File: config.mk
export PLATFORM = asap7
export DESIGN_NAME = ram_port_ctrl
export DESIGN_NICKNAME = d
export VERILOG_FILES = /design/src/rtl/ram_port_ctrl.sv
export SDC_FILE = /design/constraint.sdc
export NUM_CORES = 1
export LEC_CHECK = 0
export BUFFER_PORTS_ARGS = -buffer_cell BUFx2_ASAP7_75t_R
export CAP_MARGIN = 20
export CORE_MARGIN = 2
export CORE_UTILIZATION = 56
export CORNER = BC
export CTS_BUF_LIST = BUFx16f_ASAP7_75t_R
export DETAILED_ROUTE_END_ITERATION = 12
export PLACE_DENSITY = 0.8
export SYNTH_ARGS = -nofsm -noshare
export SYNTH_HDL_FRONTEND = slang
export SYNTH_SLANG_ARGS = --single-unit
File: constraint.sdc
# times in ps, capacitances in fF
create_clock -name clk -period 390 [get_ports clk]
set_input_delay 19.5 -clock clk [delete_from_list [all_inputs] [get_ports clk]]
set_output_delay 19.5 -clock clk [all_outputs]
set_load 1 [all_outputs]
File: src/rtl/ram_port_ctrl.sv
// ram_port_ctrl: front end for the 32x3 RAM.
// Turns a raw active-low key into one synchronized write strobe that
// captures the switch address and data. It also scans the read address
// upward once every TICK_CYCLES clocks.
// Optional build macro RAM_PORT_CTRL_PAUSE_EN adds a 'pause' input that
// freezes the read scan. The write path is not affected by it.
module ram_port_ctrl #(
  parameter int ADDR_W      = 5,
  parameter int DATA_W      = 3,
  parameter int TICK_CYCLES = 50000000
) (
  input  logic              clk,
  input  logic              reset,
  input  logic              key_n,
  input  logic [ADDR_W-1:0] sw_addr,
  input  logic [DATA_W-1:0] sw_data,
`ifdef RAM_PORT_CTRL_PAUSE_EN
  input  logic              pause,
`endif
  output logic              wr_en,
  output logic [ADDR_W-1:0] wr_addr,
  output logic [DATA_W-1:0] wr_data,
  output logic [ADDR_W-1:0] rd_addr,
  output logic              rd_tick,
  output logic              collide
);

  localparam int CNT_W = (TICK_CYCLES > 2) ? $clog2(TICK_CYCLES) : 1;
  localparam logic [CNT_W-1:0] TICK_LAST = CNT_W'(TICK_CYCLES - 1);

  // Key synchronizer chain plus the previous synchronized value for edge detect.
  logic             s1, s2, prev;
  logic [CNT_W-1:0] tick_cnt;

  // Next-state values. collide is computed from these so that it compares
  // the values the write and read ports will actually carry next cycle.
  logic              press;
  logic              scan_en;
  logic              wrap;
  logic [ADDR_W-1:0] wr_addr_nxt;
  logic [DATA_W-1:0] wr_data_nxt;
  logic [ADDR_W-1:0] rd_addr_nxt;
  logic [CNT_W-1:0]  tick_cnt_nxt;

`ifdef RAM_PORT_CTRL_PAUSE_EN
  assign scan_en = ~pause;
`else
  assign scan_en = 1'b1;
`endif

  // Press edge, captured write fields, scan step and the collision compare.
  always_comb begin
    // NOTE: every output of this block gets a default first so no path leaves a value unassigned, which would infer a latch.
    press        = 1'b0;
    wrap         = 1'b0;
    wr_addr_nxt  = wr_addr;
    wr_data_nxt  = wr_data;
    rd_addr_nxt  = rd_addr;
    tick_cnt_nxt = tick_cnt;

    press = ~s2 & prev;
    if (press) begin
      wr_addr_nxt = sw_addr;
      wr_data_nxt = sw_data;
    end

    if (scan_en) begin
      if (tick_cnt == TICK_LAST) begin
        wrap         = 1'b1;
        tick_cnt_nxt = '0;
        rd_addr_nxt  = rd_addr + 1'b1;
      end else begin
        tick_cnt_nxt = tick_cnt + 1'b1;
      end
    end
  end

  // Register all state. The reset is synchronous and active-high.
  // A reset loads the key chain with "pressed", so a key that is held
  // through reset never produces a write.
  always_ff @(posedge clk) begin
    // NOTE: state registers use non-blocking assignments, so every register in this block samples pre-edge values and the s1->s2->prev chain really shifts by one stage per clock.
    if (reset) begin
      s1       <= 1'b0;
      s2       <= 1'b0;
      prev     <= 1'b0;
      wr_en    <= 1'b0;
      wr_addr  <= '0;
      wr_data  <= '0;
      rd_addr  <= '0;
      rd_tick  <= 1'b0;
      collide  <= 1'b0;
      tick_cnt <= '0;
    end else begin
      s1       <= key_n;
      s2       <= s1;
      prev     <= s2;
      wr_en    <= press;
      wr_addr  <= wr_addr_nxt;
      wr_data  <= wr_data_nxt;
      rd_addr  <= rd_addr_nxt;
      rd_tick  <= wrap;
      collide  <= press && (wr_addr_nxt == rd_addr_nxt);
      tick_cnt <= tick_cnt_nxt;
    end
  end

endmodule

==> flow_summary.json, run 1 <==
{
  "intPower_uw": 306,
  "yosysUniqueCellTypes": 29,
  "tns_ps": 0,
  "critPathLaunch": "tick_cnt[0]",
  "ir_drop_mv": 4.75,
  "regToRegSetupSlack_ps": 119,
  "synth-adder-area-share_pct": 0,
  "grt_remaining_overflow": 0,
  "path_clk_slew_ps": 11,
  "crit_family": "simple AND/OR/NAND/NOR gates",
  "ctsResizeCount": 0,
  "fp.dieH_um": 11.4,
  "slowest_stage": "OR5x1",
  "crit_path_end_kind": "flip-flop",
  "critPathKind": "flip-flop to flip-flop",
  "ant_nets": 0,
  "wirelength_um": 506,
  "final_core_util_pct": 68.9,
  "hold_class": "input pin to flip-flop",
  "dp.final_hpwl_um": 380,
  "cp_num_cells": 6,
  "synth_ff_type": "DFFHQNx1",
  "period_share_pct": 69.4,
  "drc": 0,
  "p_seq_share_pct": 47.0,
  "rsz0062_at_grt": "false",
  "synth_compound_area_share_pct": 11.7,
  "cts_sinks": 45,
  "drt_pass1_iterations": 4,
  "crit_required_ps": 412,
  "place_ws_ps": 121,
  "m3RoutedLength_um": 233,
  "report.final.slew_viol_count": 0,
  "p_switching_uw": 78.3,
  "avgSynthCellArea_um2": 0.133,
  "synth_cells": 232,
  "status": "complete, no violations",
  "viasPerCell": 6.66,
  "cts_buffers": 5,
  "wl_m2_um": 224,
  "coreArea_um2": 51.6,
  "synth_xor_area_share_pct": 4.71,
  "clk_latency_ps": 33,
  "root_buffer": "BUFx16f",
  "syn_area_um2": 30.9,
  "async_flop_share_pct": 0,
  "cp.arrival_ps": 293,
  "clockBufferDepth": 2,
  "seq_area_um2": 13.1,
  "final_common_cell": "DFFHQNx1",
  "finalWeightedCongestion": 0.526,
  "fp.dieW_um": 11.4,
  "hold_violations": 0,
  "cp_max_fo": 10,
  "synth-simple-area-share_pct": 36.1,
  "num_vias": 2072,
  "power_density_nw_per_um2": 10800,
  "fin_skew_ps": 3.14,
  "switching_share_pct": 20.4,
  "ys_ff_latch": 45,
  "drv_cap": 0,
  "combPwrFrac_pct": 4.3,
  "die-area_um2": 131,
  "timing.final.ws_setup_ps": 119,
  "grt_max_degree": 22,
  "grt.total_usage_pct": 4.62,
  "syn2layout_area_growth_pct": 14.9,
  "r2r_end": "tick_cnt[22]",
  "whs_ps": 7.73,
  "htreeDepth": 2,
  "cp_common_cell": "OR4x1",
  "drive_above_1_share_pct": 32.0,
  "crit_end": "tick_cnt[22]",
  "dpl.cell_count": 301,
  "ff2ff_path_depth": 6,
  "antenna_cells": 0,
  "portBuffers": 26,
  "worst_slew_pin_slew_ps": 99.4,
  "period_minus_slack_ps": 271,
  "route.m4.wl_um": 29,
  "r2r_start": "tick_cnt[0]",
  "synth_comb_area_leader": "simple AND/OR/NAND/NOR gates",
  "yosys_warnings": 1,
  "synth_seq_area_share_pct": 42.4,
  "layout_common_cells": "45 x DFFHQNx1, 28 x BUFx2, 27 x AND3x1, 23 x OR3x1",
  "fin_cells": 311,
  "num_io_pins": 27,
  "p_clk_share_pct": 48.8,
  "total_leakage_power_uw": 0.0228,
  "critPathMaxStageDelay_ps": 55,
  "grt_pass1_wl_um": 833,
  "setup_violations": 0,
  "multi_input_area_um2": 16.3,
  "nFillCells": 291,
  "nNetsFinal": 269,
  "routedWlPerCell_um": 1.63,
  "start_util_pct": 60.0,
  "critPathLaunchType": "flip-flop",
  "fmax_mhz": 3690,
  "slew-limit-headroom_pct": 68.9,
  "cts_tree": "built",
  "timing.critical_path.buf_inv": 0,
  "syn-num-nets": 243,
  "crit_chain": "OR5x1 -> OR4x1 -> OR4x1 -> OR3x1 -> XOR2x2 -> AND2x2",
  "grt_pass1_vias": 1925,
  "detail_route.iter0.violations": 54,
  "rows": 26
}
==> tightest hold or removal path: cells and delay by family <==
kind                   cells  cell delay, ps
buffers and inverters      2              25
AND/OR/NAND/NOR            1               7
==> power by group through the flow <==
stage                     registers, uW  logic (uW)  clock network (uW)
after floorplan                     184        12.3                   0
after global placement              185        16.0                   0
after detailed placement            185        16.0                   0
after CTS                           181        16.5                 189
after global routing                180        17.2                 193
final                               180        16.4                 187
==> state kept, by name, summed over array words and instances, names as in the netlist <==
name and cells:
rd_addr 5, s1 1, s2 1, prev 1
wr_data 3, wr_en 1, rd_tick 1, wr_addr 5
tick_cnt 26, collide 1
==> layer usage <==
| layer | global-route usage [%] | share of wire (%) |
|---|---|---|
| M7 | 0 | 0 |
| M2 | 10.7 | 44 |
| M6 | 0 | 0 |
| M4 | 1.64 | 5.7 |
| M5 | 1.47 | 3.8 |
| M3 | 8.67 | 46 |
==> timing repair <==
item	in CTS	in global routing
hold buffers	2	0
setup endpoints to repair	0	0
hold endpoints to repair	4	0
setup buffers	0	0
==> cell type report <==
| class | instances | area share [%] |
|---|---|---|
| Clock buffer | 5 | 4.51 |
| Multi-Input combinational cell | 159 | 45.7 |
| Sequential cell | 45 | 36.9 |
| Tap cell | 52 | 4.27 |
| Timing Repair Buffer | 28 | 5.74 |
| Inverter | 19 | 2.34 |
| Clock inverter | 3 | 0.492 |
==> worst min path at each step <==
stage                     cells after the start   from   end  slack [ps]
after detailed placement                      2  reset    s2          31
after global placement                        2  reset  prev          31
after CTS                                     3  reset    s2           8
after global routing                          3  reset    s2           8
after floorplan                               1  reset  prev          15
final                                         3  reset  prev           8
==> kinds of logic (layout without fill, tap and decap cells) <==
kind of cell / after synthesis / after routing
buffers and inverters: 28 / 55
AO/OA/AOI/OAI: 31 / 31
XOR/XNOR: 9 / 9
flip-flops: 45 / 45
AND/OR/NAND/NOR: 119 / 119
==> per-stage QoR <==
step	power (uW)	area, um^2
floorplan	197	30.9
global placement	201	33.6
detailed placement	201	33.6
CTS	386	35.5
global route	390	35.5
finish	384	35.5
==> cell usage after synthesis (5+ instances only) <==
cell type,count,area [um^2]
AND2x2,12,1.05
BUFx2,8,0.583
OR4x1,9,0.919
OA21x2,7,0.714
INVx1,19,0.831
AND3x1,27,2.36
OR2x2,9,0.787
OA211x2,7,0.816
NOR2x1,5,0.437
DFFHQNx1,45,13.1
XOR2x2,5,0.802
NAND2x1,19,1.66
OAI21x1,11,1.28
OR3x1,23,2.01
Note: power is estimated with default switching activity, not from simulation.
==> inputs of run 2 (changes only) <==
==> constraint.sdc (replaced) <==
# times in ps, capacitances in fF
create_clock -name clk -period 252 [get_ports clk]
set_input_delay 12.6 -clock clk [delete_from_list [all_inputs] [get_ports clk]]
set_output_delay 12.6 -clock clk [all_outputs]
set_load 1 [all_outputs]
==> flow_summary.json, run 2 (synthesis gave the netlist of run 1 again) <==
{
  "path_clk_slew_ps": 10,
  "grt_pass1_wl_um": 884,
  "critPathKind": "flip-flop to flip-flop",
  "setup_violations": 0,
  "worst_slew_pin_slew_ps": 60.2,
  "reg.largest.list": "tick_cnt (26), rd_addr (5), wr_addr (5)",
  "ir_drop_mv": 7.31,
  "critPathLaunchType": "flip-flop",
  "routedWlPerCell_um": 1.63,
  "cts_buffers": 5,
  "p_seq_share_pct": 47.0,
  "slew-limit-headroom_pct": 81.2,
  "worstHoldStart": "reset",
  "nNetsFinal": 281,
  "drt_pass1_iterations": 3,
  "cts_setup_buffers": 0,
  "grt_remaining_overflow": 0,
  "htreeDepth": 2,
  "period_share_pct": 95.3,
  "portBuffers": 26,
  "grt.total_usage_pct": 4.89,
  "ctsResizeCount": 0,
  "viasPerCell": 6.61,
  "tns_ps": 0,
  "cts_sinks": 45,
  "combPwrFrac_pct": 5.0,
  "rsz0062_at_grt": "false",
  "num_vias": 2135,
  "wirelength_um": 526,
  "final_core_util_pct": 70.9,
  "fmax_mhz": 4170,
  "p_total_uw": 592,
  "fp.dieH_um": 11.4,
  "critPathMaxStageDelay_ps": 48,
  "root_buffer": "BUFx16f",
  "clockBufferDepth": 2,
  "cp_max_fo": 21,
  "timing.critical_path.buf_inv": 1,
  "crit_path_end_kind": "flip-flop",
  "clk_latency_ps": 32,
  "crit_family": "simple AND/OR/NAND/NOR gates",
  "status": "complete, no violations",
  "antenna_cells": 0,
  "layout_common_cells": "45 x DFFHQNx1, 28 x BUFx2, 27 x AND3x1, 23 x OR3x1, 22 x INVx1",
  "cp.arrival_ps": 266,
  "coreArea_um2": 51.6,
  "nFillCells": 272,
  "drive_above_1_share_pct": 33.9,
  "finalWeightedCongestion": 0.523,
  "rows": 26,
  "fp.dieW_um": 11.4,
  "drv_cap": 0,
  "grt_pass1_vias": 1985,
  "start_util_pct": 60.0,
  "hold_class": "input pin to flip-flop",
  "cts_tree": "built",
  "grt_max_degree": 22,
  "fin_skew_ps": 2.94,
  "ant_nets": 0,
  "intPower_uw": 475,
  "dp.final_hpwl_um": 404,
  "crit_required_ps": 278,
  "total_leakage_power_uw": 0.0244,
  "period_minus_slack_ps": 240,
  "cp_common_cell": "AND2x2",
  "num_io_pins": 27,
  "p_clk_share_pct": 48.0,
  "hold_violations": 0,
  "final_common_cell": "DFFHQNx1",
  "p_switching_uw": 118,
  "die-area_um2": 131,
  "power_density_nw_per_um2": 16200,
  "slowest_stage": "OR5x1",
  "detail_route.iter0.violations": 75,
  "largest_register": "tick_cnt",
  "critPathLaunch": "tick_cnt[3]",
  "syn2layout_area_growth_pct": 18.1,
  "largest_reg_flops": 26,
  "whs_ps": 1.62,
  "report.final.slew_viol_count": 0,
  "drc": 0,
  "crit_chain": "OR5x1 -> OR4x1 -> BUFx3 -> OR3x1 -> AND2x2 -> AND2x2",
  "r2r_start": "tick_cnt[3]",
  "switching_share_pct": 19.8
}
[run 2: changes by cell type in the layout (fill, tap and decap cells not counted)]
cell and change:
BUFx3 +12, INVx1 +3, INVx2 -3
[run 2: worst register-to-register path: cells and delay by family, from the launching register on]
kind	cells	stage delay [ps]
buffers and inverters	1	17
DFF	1	41
and+or+nand+nor	5	176
[run 2: layout make-up]
type	count	area (um^2)	area share (%)
clock buffers	5	1.60	4.39
repair buffers	40	3.09	8.46
flip-flops and latches	45	13.1	35.9
clock inverters	3	0.131	0.359
well taps	52	1.52	4.15
inverters	19	0.831	2.27
multi-input cells	159	16.3	44.5
[run 2: path summary, 6_finish.rpt]
kind / to / slack, ps / depth (start not counted)
hold reg to reg: s2 / 34 / 1
hold / removal: s2 / 2 / 3
setup reg to reg: tick_cnt[20] / 12 / 6
setup / recovery: tick_cnt[20] / 12 / 6
[run 2: what timing repair did]
item,in CTS,in global routing
hold endpoints to repair,4,0
endpoints found under the setup margin,0,0
hold buffers,2,0
[run 2: routing by layer]
layer	vias to the layer above	wire (um)	track usage (%)
M6	0	0	0
M3	83	256	9.49
M2	1152	227	11.4
M4	19	29	1.52
M1	881	-	-
M7	-	0	0
M5	0	13	1.29
[run 2: per-stage QoR]
stage          instance area, um^2  setup WS (ps)  std cells
2_1_floorplan                 30.9           1.68        232
3_3_place_gp                  34.7           15.4        313
3_5_place_dp                  34.7           12.5        313
5_1_grt                       36.6           8.62        323
6_report                      36.6           12.0        323
4_1_cts                       36.6           14.3        323
[run 2: power by group through the flow]
stage | registers [uW] | logic [uW] | clock network [uW]
6_report | 278 | 29.8 | 284
5_1_grt | 278 | 31.1 | 293
4_1_cts | 278 | 29.8 | 286
3_5_place_dp | 285 | 29.1 | 0
3_3_place_gp | 285 | 28.9 | 0
2_1_floorplan | 285 | 19.0 | 0
